<file path="src/rtl/ref_clk_train_ctrl.sv">
// rtl/ref_clk_train_ctrl.sv - reference-clock IOD delay-line sweep and edge-finding trainer
module ref_clk_train_ctrl #(
    parameter int MAX_TAPS      = 128,
    parameter int SETTLE_CYCLES = 4,
    parameter int SAMPLE_COUNT  = 8
) (
    input  logic       FAB_CLK,
    input  logic       RESET,
    input  logic       TRAIN_START,
    input  logic [7:0] RX_DATA,
    input  logic       EYE_MONITOR_EARLY,
    input  logic       EYE_MONITOR_LATE,
    input  logic       DELAY_LINE_OUT_OF_RANGE,
    output logic       DELAY_LINE_LOAD,
    output logic       DELAY_LINE_MOVE,
    output logic       DELAY_LINE_DIRECTION,
    output logic       EYE_MONITOR_CLEAR_FLAGS,
    output logic       BUSY,
    output logic       TRAIN_DONE,
    output logic       TRAIN_ERR,
    output logic [7:0] EDGE_TAP
);

    typedef enum logic [3:0] {
        S_IDLE, S_LOAD, S_CLEAR, S_SETTLE, S_SAMPLE, S_EVAL, S_MOVE, S_DONE, S_ERROR
    } state_t;

    localparam logic [7:0] LAST_TAP    = 8'(MAX_TAPS - 1);
    localparam logic [3:0] SETTLE_INIT = 4'(SETTLE_CYCLES - 1);
    localparam logic [3:0] SAMPLE_LAST = 4'(SAMPLE_COUNT - 1);

    state_t     r_state;
    state_t     w_next;
    logic [7:0] r_tap;
    logic [3:0] r_settle;
    logic [3:0] r_samp;
    logic [7:0] r_word;
    logic [7:0] r_ref;
    logic       r_ref_valid;
    logic       r_unstable;
    logic       r_done;
    logic       r_err;
    logic [7:0] r_edge;
    logic       w_edge_found;
    logic       w_at_last_tap;
    logic       w_flags;

    assign w_flags       = EYE_MONITOR_EARLY | EYE_MONITOR_LATE;
    assign w_at_last_tap = (r_tap == LAST_TAP);
    // Once a reference exists, any instability or word change marks the clock edge.
    assign w_edge_found  = r_ref_valid && (r_unstable || (r_word != r_ref));

    always_comb begin
        w_next = r_state;
        case (r_state)
            S_IDLE:   if (TRAIN_START) w_next = S_LOAD;
            S_LOAD:   w_next = S_CLEAR;
            S_CLEAR:  w_next = S_SETTLE;
            S_SETTLE: begin
                if (DELAY_LINE_OUT_OF_RANGE) w_next = S_ERROR;
                else if (r_settle == 4'd0)   w_next = S_SAMPLE;
            end
            S_SAMPLE: begin
                if (DELAY_LINE_OUT_OF_RANGE)   w_next = S_ERROR;
                else if (r_samp == SAMPLE_LAST) w_next = S_EVAL;
            end
            S_EVAL:   w_next = w_edge_found ? S_DONE : S_MOVE;
            S_MOVE:   w_next = w_at_last_tap ? S_ERROR : S_CLEAR;
            S_DONE:   w_next = S_IDLE;
            S_ERROR:  w_next = S_IDLE;
            default:  w_next = S_IDLE;
        endcase
    end

    always_ff @(posedge FAB_CLK) begin
        if (RESET) begin
            r_state     <= S_IDLE;
            r_tap       <= 8'd0;
            r_settle    <= 4'd0;
            r_samp      <= 4'd0;
            r_word      <= 8'd0;
            r_ref       <= 8'd0;
            r_ref_valid <= 1'b0;
            r_unstable  <= 1'b0;
            r_done      <= 1'b0;
            r_err       <= 1'b0;
            r_edge      <= 8'd0;
        end else begin
            r_state <= w_next;
            case (r_state)
                S_IDLE: begin
                    if (TRAIN_START) begin
                        r_done      <= 1'b0;
                        r_err       <= 1'b0;
                        r_edge      <= 8'd0;
                        r_tap       <= 8'd0;
                        r_ref_valid <= 1'b0;
                    end
                end
                S_CLEAR: begin
                    r_settle <= SETTLE_INIT;
                    r_samp   <= 4'd0;
                end
                S_SETTLE: begin
                    if (r_settle != 4'd0) r_settle <= r_settle - 4'd1;
                end
                S_SAMPLE: begin
                    r_samp <= r_samp + 4'd1;
                    if (r_samp == 4'd0) begin
                        r_word     <= RX_DATA;
                        r_unstable <= w_flags;
                    end else if ((RX_DATA != r_word) || w_flags) begin
                        r_unstable <= 1'b1;
                    end
                end
                S_EVAL: begin
                    if (!r_unstable && !r_ref_valid) begin
                        r_ref       <= r_word;
                        r_ref_valid <= 1'b1;
                    end
                    if (w_edge_found) r_edge <= r_tap;
                end
                S_MOVE: begin
                    if (!w_at_last_tap) r_tap <= r_tap + 8'd1;
                end
                default: ;
            endcase
            if (w_next == S_DONE)  r_done <= 1'b1;
            if (w_next == S_ERROR) r_err  <= 1'b1;
        end
    end

    assign DELAY_LINE_LOAD         = (r_state == S_LOAD);
    assign DELAY_LINE_MOVE         = (r_state == S_MOVE) && !w_at_last_tap;
    assign EYE_MONITOR_CLEAR_FLAGS = (r_state == S_CLEAR);
    assign BUSY                    = (r_state == S_LOAD)   || (r_state == S_CLEAR) ||
                                     (r_state == S_SETTLE) || (r_state == S_SAMPLE) ||
                                     (r_state == S_EVAL)   || (r_state == S_MOVE);
    assign DELAY_LINE_DIRECTION    = BUSY;
    assign TRAIN_DONE              = r_done;
    assign TRAIN_ERR               = r_err;
    assign EDGE_TAP                = r_edge;

endmodule

</file>
<file path="config.mk">
export PLATFORM = asap7
export DESIGN_NAME = ref_clk_train_ctrl
export DESIGN_NICKNAME = d
export VERILOG_FILES = /design/src/rtl/ref_clk_train_ctrl.sv
export SDC_FILE = /design/constraint.sdc
export NUM_CORES = 1
export LEC_CHECK = 0
export BUFFER_PORTS_ARGS = -buffer_cell BUFx2_ASAP7_75t_R
export CORE_UTILIZATION = 55
export CORNER = WC
export DETAILED_ROUTE_END_ITERATION = 8
export PLACE_DENSITY = 0.84
export SLEW_MARGIN = 20
export SYNTH_ARGS = -nofsm -noshare
export SYNTH_HDL_FRONTEND = slang
export SYNTH_SLANG_ARGS = --single-unit
export TNS_END_PERCENT = 100
</file>
<file path="constraint.sdc">
# times in ps, capacitances in fF
create_clock -name FAB_CLK -period 450 [get_ports FAB_CLK]
set_input_delay 45 -clock FAB_CLK [delete_from_list [all_inputs] [get_ports FAB_CLK]]
set_output_delay 45 -clock FAB_CLK [all_outputs]
set_load 2 [all_outputs]
</file>
-- Word-level counts from Yosys, hierarchy flattened
Cells that the tools add are included.
- add/subtract/negate cells: 3
- eq/ne operators: 17
- multiplexer cells: 24
- bitwise gates (word level): 1
- reduce and logical (&&, ||, !) cells: 35
- operator list (kind ; number):
    $pmux 8 s2 ; 2
    $mux 4 ; 7
    $pmux 4 s7 ; 1
    $mux 8 ; 3
    $eq 4x3->1 const B ; 5
    $reduce_bool 2->1 ; 9
    $ne 8x8->1 ; 2
    $pmux 4 s2 ; 2
    $logic_not 4->1 ; 3
    $reduce_and 2->1 ; 6
    $ne 2x2->1 const B ; 5
    $reduce_and 3->1 ; 3
    $add 8x1->8 const B ; 1
    $eq 4x2->1 const B ; 2
    $eq 8x7->1 const B ; 1
    $mux 1 ; 8
    $logic_or 1x1->1 ; 7
    $add 4x1->4 const B ; 1
    $eq 4x1->1 const B ; 1
    $eq 4x4->1 const B ; 1
    $reduce_bool 4->1 ; 1
    $sub 4x1->4 const B ; 1
    $logic_and 1x1->1 ; 3
    $logic_not 1->1 ; 3
    other kinds (2) ; 2
- register bits after elaboration: 48
- input bits: 14
- output and inout bits: 15
- logic and storage cells: 91

-- Logic depth before layout (Yosys ltp)
Gate-level depths: netlist (run 1).
- depth in word-level cells: 8
- mapped depth: 8
- depth with buffers taken out: 5

-- Worst setup path before layout (run 1)
Ideal clock, no wire load.
- path type: register to register
- start point: register r_state[0]
- end point: register r_ref[6]
- arrival time: 393.5 ps
- path slack: 29.2 ps
- cell stages (with the launch flop): 8
- cell sequence: DFFHQNx1 > INVx1 > AND4x2 > NAND3x2 > BUFx4f > NAND2x1 > OA211x2 > BUFx3
- cells in the longest elaborated chain, start to end: 2
- RTL lines (item ; RTL line ; source):
    start: declaration ; 32 ; state_t r_state;
    start signal: assignment ; 89 ; r_state <= w_next;
    $eq 4x3->1 ; 90 ; case (r_state)
    $reduce_and 2->1 (no source line) ; n/a ;
    end signal: assignment ; 118 ; r_ref <= r_word;
    end: declaration ; 38 ; logic [7:0] r_ref;
No other way between the ends.
A chain may end at the register's enable or synchronous reset.

-- Final worst setup path (run 1)
- start point: register r_tap[2]
- end point: output port DELAY_LINE_MOVE
- cells in the longest elaborated chain, start to end: 3
- RTL lines (item ; RTL line ; source):
    start: declaration ; 34 ; logic [7:0] r_tap;
    start signal: assignment ; 124 ; if (!w_at_last_tap) r_tap <= r_tap + 8'd1;
    $eq 8x7->1 ; 49 ; assign w_at_last_tap = (r_tap == LAST_TAP);
    $logic_not 1->1 ; 134 ; assign DELAY_LINE_MOVE = (r_state == S_MOVE) && !w_at_last_tap;
    $logic_and 1x1->1 ; 134 ;
    end: declaration ; 15 ; output logic DELAY_LINE_MOVE,
No other way between the ends.

==> flow_summary.ini, run 1 <==
[status]
outcome = finished clean

[sta]
period_needed_ps = 437.2
finalSetupViolCount = 0
finalCritPeriodShare = 0.9715
worst_slew_pin_slew_ps = 132.8
tns_ps = 0
holdWs_ps = 9.957
final_max_slew_viol_count = 0
slew_headroom = 0.5849
hold_viol = 0
max_freq_ghz = 2.288
rsz0062_at_grt = yes
finClkSkew_ps = 11.65

[floorplan]
die_h_um = 10.43
die_w_um = 10.43
start_util = 0.5761
num_io_pins = 29
rows = 30
coreArea_um2 = 67.80
dieArea_um2 = 108.7

[power]
powerDensity_nw_per_um2 = 4175
p_leak_nw = 575.6
vdd_drop_max_uv = 1425
p_total_mw = 0.1774

[layout]
design_area_um2 = 42.49
fillers = 361
seq_area_um2 = 14.00
fin_nets = 354
fin_cells = 400
n_antenna_cell = 0
multi_input_area_um2 = 20.14
drive_above_1_share = 0.3971
area_growth_pct = 8.771

[placement]
gp_congestion = 0.5376
place_area_um2 = 40.68
hpwlAfterDp_um = 483.2
dp.cells = 376
portBuffers = 28

[worst_setup_path]
cp_max_fo = 6
cp-end-kind = output port
crit_type = flop to output port
cp_slowest_cell = DFFHQNx1
path_cells = OR3x2 > OR4x1 > AND2x4 > BUFx3
cp.buffers_inverters = 1
worstPathRequired_ps = 405
reg2reg_from = r_word[4]
max_stage_delay_ps = 95
worstPathArrival_ps = 392
startpoint = r_tap[2]
cpLargestDelayFamily = simple AND/OR/NAND/NOR gates
start_kind = flop

[drt]
avgViaCountPerCell = 6.843
via_count = 2737
drt_pass1_iterations = 4
ant_nets = 0
drc = 0
wirelength_um = 667
drtIter0Drc = 95
routedWlPerCell_um = 1.668

[grt]
track_usage = 0.07606
grt_max_degree = 36
overflow = 0
grt_pass1_vias = 2551
grt_first_pass_wirelength_um = 1112

[yosys]
syn_area_um2 = 39.06
synth_seq_cells = 48
synth_nets = 325
yosysWarnings = 1
syn_area_per_cell_um2 = 0.1256
yosysSeqAreaShare = 0.3583
netlist_instances = 311
ys_types = 38

[clocking]
clockBufferDepth = 2
clock_latency_ps = 86
path_clk_slew_ps = 69
root_buffer = BUFx2
cts_inserted_buffers = 5
cts.sinks = 48
cts_tree = done
htree_levels = 2

[hold_path]
hold_path_class = primary input to flop
min-delay-start = RESET

[flow_run]
maxCapViolCount = 0
worst min-delay path, delay by kind of cell:
family | cells | cell delay, ps
and+or+nand+nor | 1 | 32
buffers and inverters | 2 | 45
what timing repair did:
action | in CTS | in global routing
pin swaps | 2 | 3
cloned | 0 | 0
hold endpoints to repair | 2 | 6
gates resized for setup | 2 | 1
setup endpoints to repair | 5 | 4
hold buffers | 2 | 6
setup buffers | 4 | 5
cell usage after synthesis (all sizes together):
cell type,number,area (µm²)
DFFHQN,48,14.00
BUF,38,3.295
INV,37,1.662
AO21,33,2.901
OA211,23,2.683
NAND2,17,1.545
AND4,16,1.662
XNOR2,15,2.464
AND3,13,1.152
OR3,12,1.079
NOR2,11,1.079
OA21,10,1.021
AND2,7,0.7290
AOI21,7,0.8165
OR4,7,0.7290
OAI21,4,0.4666
OR2,3,0.2916
AND5,2,0.2333
AO221,2,0.2916
NOR3,2,0.3208
OR5,2,0.2333
AO32,1,0.1166
NAND3,1,0.2916
state kept, by name (all words and copies together), names as in the netlist:
signal,cells
EDGE_TAP,8
TRAIN_DONE,1
TRAIN_ERR,1
r_ref,8
r_ref_valid,1
r_samp,4
r_settle,4
r_state,4
r_tap,8
r_unstable,1
r_word,8
worst paths after layout:
| check | to | slack, ps | cells past startpoint |
|---|---|---|---|
| max | DELAY_LINE_MOVE | 13 | 4 |
| min | r_state[2] | 10 | 3 |
| max reg2reg | EDGE_TAP[1] | 22 | 6 |
| min reg2reg | r_settle[3] | 96 | 2 |
layer usage:
metal | GRT usage | routed length, µm
M2 | 0.1808 | 274
M6 | 0 | 0
M4 | 0.02217 | 50
M3 | 0.1446 | 322
M7 | 0 | 0
M5 | 0.02344 | 19
cell families after synthesis:
logic type                count (synthesis)  share of synthesized area
DFF                                      48                     0.3583
buffers and inverters                    75                     0.1269
AOI/OAI and AO/OA                        80                     0.2124
xor gates and xnor gates                 15                    0.06308
and+or+nand+nor                          93                     0.2393
cell type report:
class,instances,area share
multi-input cells,188,0.4739
flip-flops and latches,48,0.3294
repair buffers,60,0.1043
well taps,60,0.04118
inverters,37,0.03912
clock buffers,5,0.008579
clock inverters,2,0.003432
metrics by stage:
| stage | setup slack [ps] | utilization |
|---|---|---|
| after global placement | 39.85 | 0.6000 |
| after global routing | -6.325 | 0.6267 |
| after detailed placement | 32.46 | 0.6000 |
| after CTS | 1.476 | 0.6144 |
| after floorplan | 29.15 | - |
| final | 12.85 | 0.6267 |
power breakdown:
group / switching (mW) / internal, mW
sequential: 0.00149 / 0.101
combinational: 0.0168 / 0.0154
clock: 0.0311 / 0.0106
total: 0.0494 / 0.127
cells in the final DEF, fill, tap and decap left out, types with 2 or more instances in the layout:
| cell type | netlist | layout |
|---|---|---|
| BUFx2 | 20 | 61 |
| DFFHQNx1 | 48 | 48 |
| INVx1 | 36 | 36 |
| AO21x1 | 32 | 32 |
| OA211x2 | 23 | 23 |
| NAND2x1 | 16 | 16 |
| AND4x1 | 14 | 13 |
| AND3x1 | 12 | 11 |
| XNOR2x2 | 11 | 11 |
| OR3x1 | 10 | 10 |
| OA21x2 | 10 | 10 |
| NOR2x1 | 9 | 9 |
| AOI21x1 | 7 | 7 |
| OR4x1 | 6 | 6 |
| AND2x2 | 5 | 5 |
| OAI21x1 | 4 | 4 |
| XNOR2x1 | 4 | 4 |
| BUFx3 | 11 | 4 |
| AND4x2 | 2 | 3 |
| AND3x2 | 1 | 2 |
| OR3x2 | 2 | 2 |
| AND2x4 | 2 | 2 |
| NOR2x2 | 2 | 2 |
| OR2x2 | 2 | 2 |
| AO221x1 | 2 | 2 |
| NOR3x1 | 2 | 2 |
| AND5x1 | 2 | 2 |
| OR5x1 | 2 | 2 |
| INVx3 | 0 | 2 |
Power figures use the tool's default switching activity.
==> run 2, diff against run 1 <==
==> constraint.sdc (replaced) <==
# times in ps, capacitances in fF
create_clock -name FAB_CLK -period 450 [get_ports FAB_CLK]
set_input_delay 22.5 -clock FAB_CLK [delete_from_list [all_inputs] [get_ports FAB_CLK]]
set_output_delay 22.5 -clock FAB_CLK [all_outputs]
set_load 2 [all_outputs]
==> flow_summary.ini, run 2 (synthesis gave the netlist of run 1 again) <==
[sta]
setup_ws_ps = 17.10
finClkSkew_ps = 10.77
final_max_slew_viol_count = 0
finalCritPeriodShare = 0.9620
hold_viol = 0
max_freq_ghz = 2.310
slew_headroom = 0.5739
worst_slew_pin_slew_ps = 136.3
rsz0062_at_grt = no
period_needed_ps = 432.9
tns_ps = 0
finalSetupViolCount = 0

[grt]
grt_first_pass_wirelength_um = 1104
overflow = 0
grt_pass1_vias = 2523
track_usage = 0.07578
grt_max_degree = 36

[power]
vdd_drop_max_uv = 1209
swShare = 0.2776
intPower_mw = 0.1268
p_leak_nw = 563.8
pwr-share-comb = 0.177
pwr-share-clk = 0.235
p_seq_frac = 0.588
power.switching_mw = 0.04895
powerDensity_nw_per_um2 = 4196

[clocking]
path_clk_slew_ps = 68
clockBufferDepth = 2
cts_tree = done
cts.sinks = 48
root_buffer = BUFx2
htree_levels = 2
cts_inserted_buffers = 5
clock_latency_ps = 85

[layout]
n_antenna_cell = 0
seq_area_um2 = 14.01
final_common_cell = BUFx2
drive_above_1_share = 0.3862
fin_cells = 394
area_growth_pct = 7.577
fin_util = 0.6198
multi_input_area_um2 = 20.12
most-common-layout-cells = 57 x BUFx2, 47 x DFFHQNx1, 36 x INVx1, 32 x AO21x1, 23 x OA211x2
fin_nets = 348
fillers = 371

[floorplan]
num_io_pins = 29
dieArea_um2 = 108.7
die_w_um = 10.43
die_h_um = 10.43
start_util = 0.5761
coreArea_um2 = 67.80
rows = 30

[drt]
wl_m2_um = 257
drc = 0
m3WireLength_um = 319
via_count = 2700
highest_layer = M5
wl_m4_um = 64
wirelength_um = 661
drt_pass1_iterations = 4
drtIter0Drc = 53
routedWlPerCell_um = 1.678
avgViaCountPerCell = 6.853
ant_nets = 0

[worst_setup_path]
start_kind = flop
worstPathArrival_ps = 410
startpoint = r_state[0]
crit_type = flop to output port
cp_max_fo = 9
cp-end-kind = output port
r2r_cells = 6
worst-r2r-setup-slack_ps = 26
worstPathRequired_ps = 428
reg2reg_to = EDGE_TAP[1]
reg2reg_from = r_word[4]

[placement]
gp_congestion = 0.5377
portBuffers = 28
dp.cells = 375
post-place-ws_ps = 32.08
hpwlAfterDp_um = 487.4

[status]
outcome = finished clean

[flow_run]
maxCapViolCount = 0

[hold_path]
whs_endpoint = r_word[3]
min_delay_path_depth = 3
min-delay-start = RX_DATA[3]
hold_path_class = primary input to flop
-- run 2: how the worst max path moves through the flow --
stage          cells after the start              endpoint  slack (ps)
5_1_grt                            4  DELAY_LINE_DIRECTION         0.6
4_1_cts                            4       DELAY_LINE_MOVE           7
3_3_place_gp                       6             r_samp[2]          40
6_report                           4  DELAY_LINE_DIRECTION          17
2_1_floorplan                      7              r_ref[6]          29
3_5_place_dp                       6             r_samp[2]          32
-- run 2: worst max-delay path: stages, from the launching register on --
cell      delay [ps]
DFFHQNx2         132
BUFx2             58
OR3x1             45
OA211x2           56
BUFx2             37
-- run 2: through the flow --
stage | hold slack [ps] | instance area [µm²] | total power, mW
after floorplan | 32.62 | 39.06 | 0.1330
after global placement | 81.80 | 40.61 | 0.1373
after detailed placement | 82.57 | 40.61 | 0.1376
after CTS | 3.928 | 41.92 | 0.1767
after global routing | 1.947 | 42.02 | 0.1810
final | 5.822 | 42.02 | 0.1763
-- run 2: power groups by stage --
stage / Clock, mW / Combinational, mW / Sequential, mW
5_1_grt: 0.0445 / 0.0326 / 0.104
4_1_cts: 0.0422 / 0.0310 / 0.104
3_3_place_gp: 0 / 0.0296 / 0.108
6_report: 0.0415 / 0.0312 / 0.104
3_5_place_dp: 0 / 0.0298 / 0.108
2_1_floorplan: 0 / 0.0255 / 0.108
-- run 2: timing repair --
action,4_1_cts,5_1_grt
endpoints found under the setup margin,1,3
hold buffers,9,1
resized for setup,0,2
setup buffers,2,0
endpoints found under the hold margin,16,1
-- run 2: per-layer routing --
layer | vias to the layer above | global-route usage
M5 | 0 | 0.02114
M2 | 1427 | 0.1745
M1 | 1090 | -
M7 | - | 0
M4 | 23 | 0.02328
M6 | 0 | 0
M3 | 160 | 0.1494
-- run 2: final cells by class --
cell class                      instances  area share
Multi-Input combinational cell        188      0.4788
Sequential cell                        48      0.3334
Timing Repair Buffer                   54     0.09438
Tap cell                               60     0.04164
Inverter                               37     0.03956
Clock buffer                            5    0.008675
Clock inverter                          2    0.003470
==> run 3, diff against run 2 <==
--- a/config.mk
+++ b/config.mk
@@ -5,11 +5,12 @@
 export SDC_FILE = /design/constraint.sdc
 export NUM_CORES = 1
 export LEC_CHECK = 0
+export ABC_AREA = 1
 export BUFFER_PORTS_ARGS = -buffer_cell BUFx2_ASAP7_75t_R
 export CORE_UTILIZATION = 55
 export CORNER = WC
 export DETAILED_ROUTE_END_ITERATION = 8
-export PLACE_DENSITY = 0.84
+export PLACE_DENSITY = 0.83
 export SLEW_MARGIN = 20
 export SYNTH_ARGS = -nofsm -noshare
 export SYNTH_HDL_FRONTEND = slang
==> flow_summary.ini, run 3 <==
[power]
intPower_mw = 0.1516
pwr-share-clk = 0.324
p_seq_frac = 0.499
pwr-share-comb = 0.177
vdd_drop_max_uv = 1804
power.switching_mw = 0.05501
p_leak_nw = 613.8
powerDensity_nw_per_um2 = 4427
swShare = 0.2655

[worst_setup_path]
worstPathRequired_ps = 428
cp_max_fo = 5
max_stage_delay_ps = 95
cpLargestDelayFamily = buffers and inverters
r2r_cells = 7
cp-end-kind = output port
cp.buffers_inverters = 4
worst-r2r-setup-slack_ps = 29
worstPathArrival_ps = 403
crit_top_cell = BUFx2
path_cells = INVx1 > BUFx2 > OR3x2 > BUFx6f > AOI21x1 > BUFx2
reg2reg_from = r_word[1]
crit_type = flop to output port
reg2reg_to = r_state[0]
start_kind = flop
cp_slowest_cell = DFFHQNx1

[clocking]
clock_latency_ps = 88
cts_inserted_buffers = 5
root_buffer = BUFx2
cts.sinks = 48
path_clk_slew_ps = 74
htree_levels = 2
cts_tree = done
clockBufferDepth = 2

[yosys]
synthFlopType = DFFHQNx1
synth.most_common_cell = DFFHQNx1
synth_seq_cells = 48
syn_area_um2 = 40.39
synth-async-reset-ratio = 0
yosys.area.top_type = DFFHQNx1
ys_types = 24
synth_area_leaders = DFFHQNx1 35%, AOI21x1 9.5%, NAND2x1 6.5%, AO21x1 4.8%, NOR2x1 4.8%
netlist_instances = 326
synthTopCellsByCount = 48 x DFFHQNx1, 43 x INVx1, 33 x AOI21x1
yosysWarnings = 1
synth_nets = 340
syn_area_per_cell_um2 = 0.1239
yosysSeqAreaShare = 0.3466
synth_top_area_frac = 0.3466

[grt]
grt_first_pass_wirelength_um = 1103
overflow = 0
grt_pass1_vias = 2615
track_usage = 0.07498
grt_max_degree = 32

[placement]
hpwlAfterDp_um = 482.7
gp_congestion = 0.5363
portBuffers = 28

[sta]
tns_ps = 0
slew_headroom = 0.4471
finalCritPeriodShare = 0.9448
hold_viol = 0
max_freq_ghz = 2.352
rsz0062_at_grt = no
period_needed_ps = 425.1
finClkSkew_ps = 11.19
worst_slew_pin_slew_ps = 176.9
final_max_slew_viol_count = 0
finalSetupViolCount = 0

[layout]
fin_util = 0.6554
fin_nets = 394
n_antenna_cell = 0
multi_input_area_um2 = 22.74
seq_area_um2 = 14.00
drive_above_1_share = 0.3360
most-common-layout-cells = 72 x BUFx2, 48 x DFFHQNx1, 42 x INVx1, 33 x AOI21x1, 30 x NAND2x1
area_growth_pct = 15.88
fillers = 370
final_common_cell = BUFx2

[floorplan]
die_h_um = 10.57
rows = 31
start_util = 0.5655
die_w_um = 10.57
coreArea_um2 = 71.41
num_io_pins = 29
dieArea_um2 = 111.7

[flow_run]
maxCapViolCount = 0

[drt]
via_count = 2777
routedWlPerCell_um = 1.476
drt_pass1_iterations = 3
ant_nets = 0
drtIter0Drc = 59
wirelength_um = 654
avgViaCountPerCell = 6.269
drc = 0

[hold_path]
min-delay-start = RX_DATA[4]
min_delay_path_depth = 3
hold_path_class = primary input to flop
whs_endpoint = r_word[4]

[status]
outcome = finished clean
-- run 3: kinds of logic after synthesis --
family	share of synthesized area
DFF	0.3466
AOI/OAI and AO/OA	0.2332
xor gates and xnor gates	0.06354
and+or+nand+nor	0.2661
buffers and inverters	0.09061
-- run 3: timing repair --
action	CTS	global route
gates resized for setup	2	1
endpoints found under the hold margin	10	7
hold buffers	15	7
pin swaps	1	1
setup buffers	3	6
setup endpoints to repair	3	3
cloned	0	0
-- run 3: cell type report --
class,instances,share of cell area
Clock inverter,1,0.001558
Clock buffer,7,0.02150
Timing Repair Buffer,70,0.1112
Tap cell,62,0.03863
Sequential cell,48,0.2991
Multi-Input combinational cell,211,0.4860
Inverter,44,0.04206
-- run 3: power groups by stage --
stage | clock network (mW) | registers [mW] | logic (mW)
2_1_floorplan | 0 | 0.108 | 0.0276
3_3_place_gp | 0 | 0.108 | 0.0331
3_5_place_dp | 0 | 0.108 | 0.0333
4_1_cts | 0.0675 | 0.103 | 0.0357
5_1_grt | 0.0702 | 0.104 | 0.0384
6_report | 0.0672 | 0.103 | 0.0367
-- run 3: how the worst max path moves through the flow --
stage,from,slack [ps],cells after the start,to
5_1_grt,r_state[0],7,6,DELAY_LINE_DIRECTION
3_5_place_dp,r_state[0],35,7,r_state[0]
4_1_cts,r_state[0],6,6,DELAY_LINE_DIRECTION
3_3_place_gp,r_state[0],42,7,r_state[0]
6_report,r_state[0],25,6,DELAY_LINE_MOVE
2_1_floorplan,r_tap[0],55,8,r_tap[0]
-- run 3: per-stage QoR --
stage	power [mW]	area, µm²	cells	setup slack, ps	hold slack, ps
final	0.2072	46.80	443	24.85	5.887
after global routing	0.2121	46.80	443	6.804	0.6925
after CTS	0.2065	45.77	430	6.285	0.5276
after detailed placement	0.1410	43.33	404	35.30	61.06
after global placement	0.1407	43.33	404	42.27	60.42
after floorplan	0.1352	40.39	326	55.31	33.18
-- run 3: worst reg2reg max path: stages, from the launching register on --
cell	delay, ps
DFFHQNx1	122
XOR2x2	67
NOR2x1	16
NAND2x1	28
INVx1	20
AOI21x1	76
NOR2x1	46
AOI21x1	21
-- run 3: per-layer routing --
layer	vias to the layer above	track usage	routed length, µm
M1	1158	-	-
M2	1487	0.1670	250
M3	116	0.1562	335
M4	16	0.02446	56
M5	0	0.01444	11
M6	0	0	0
M7	-	0	0
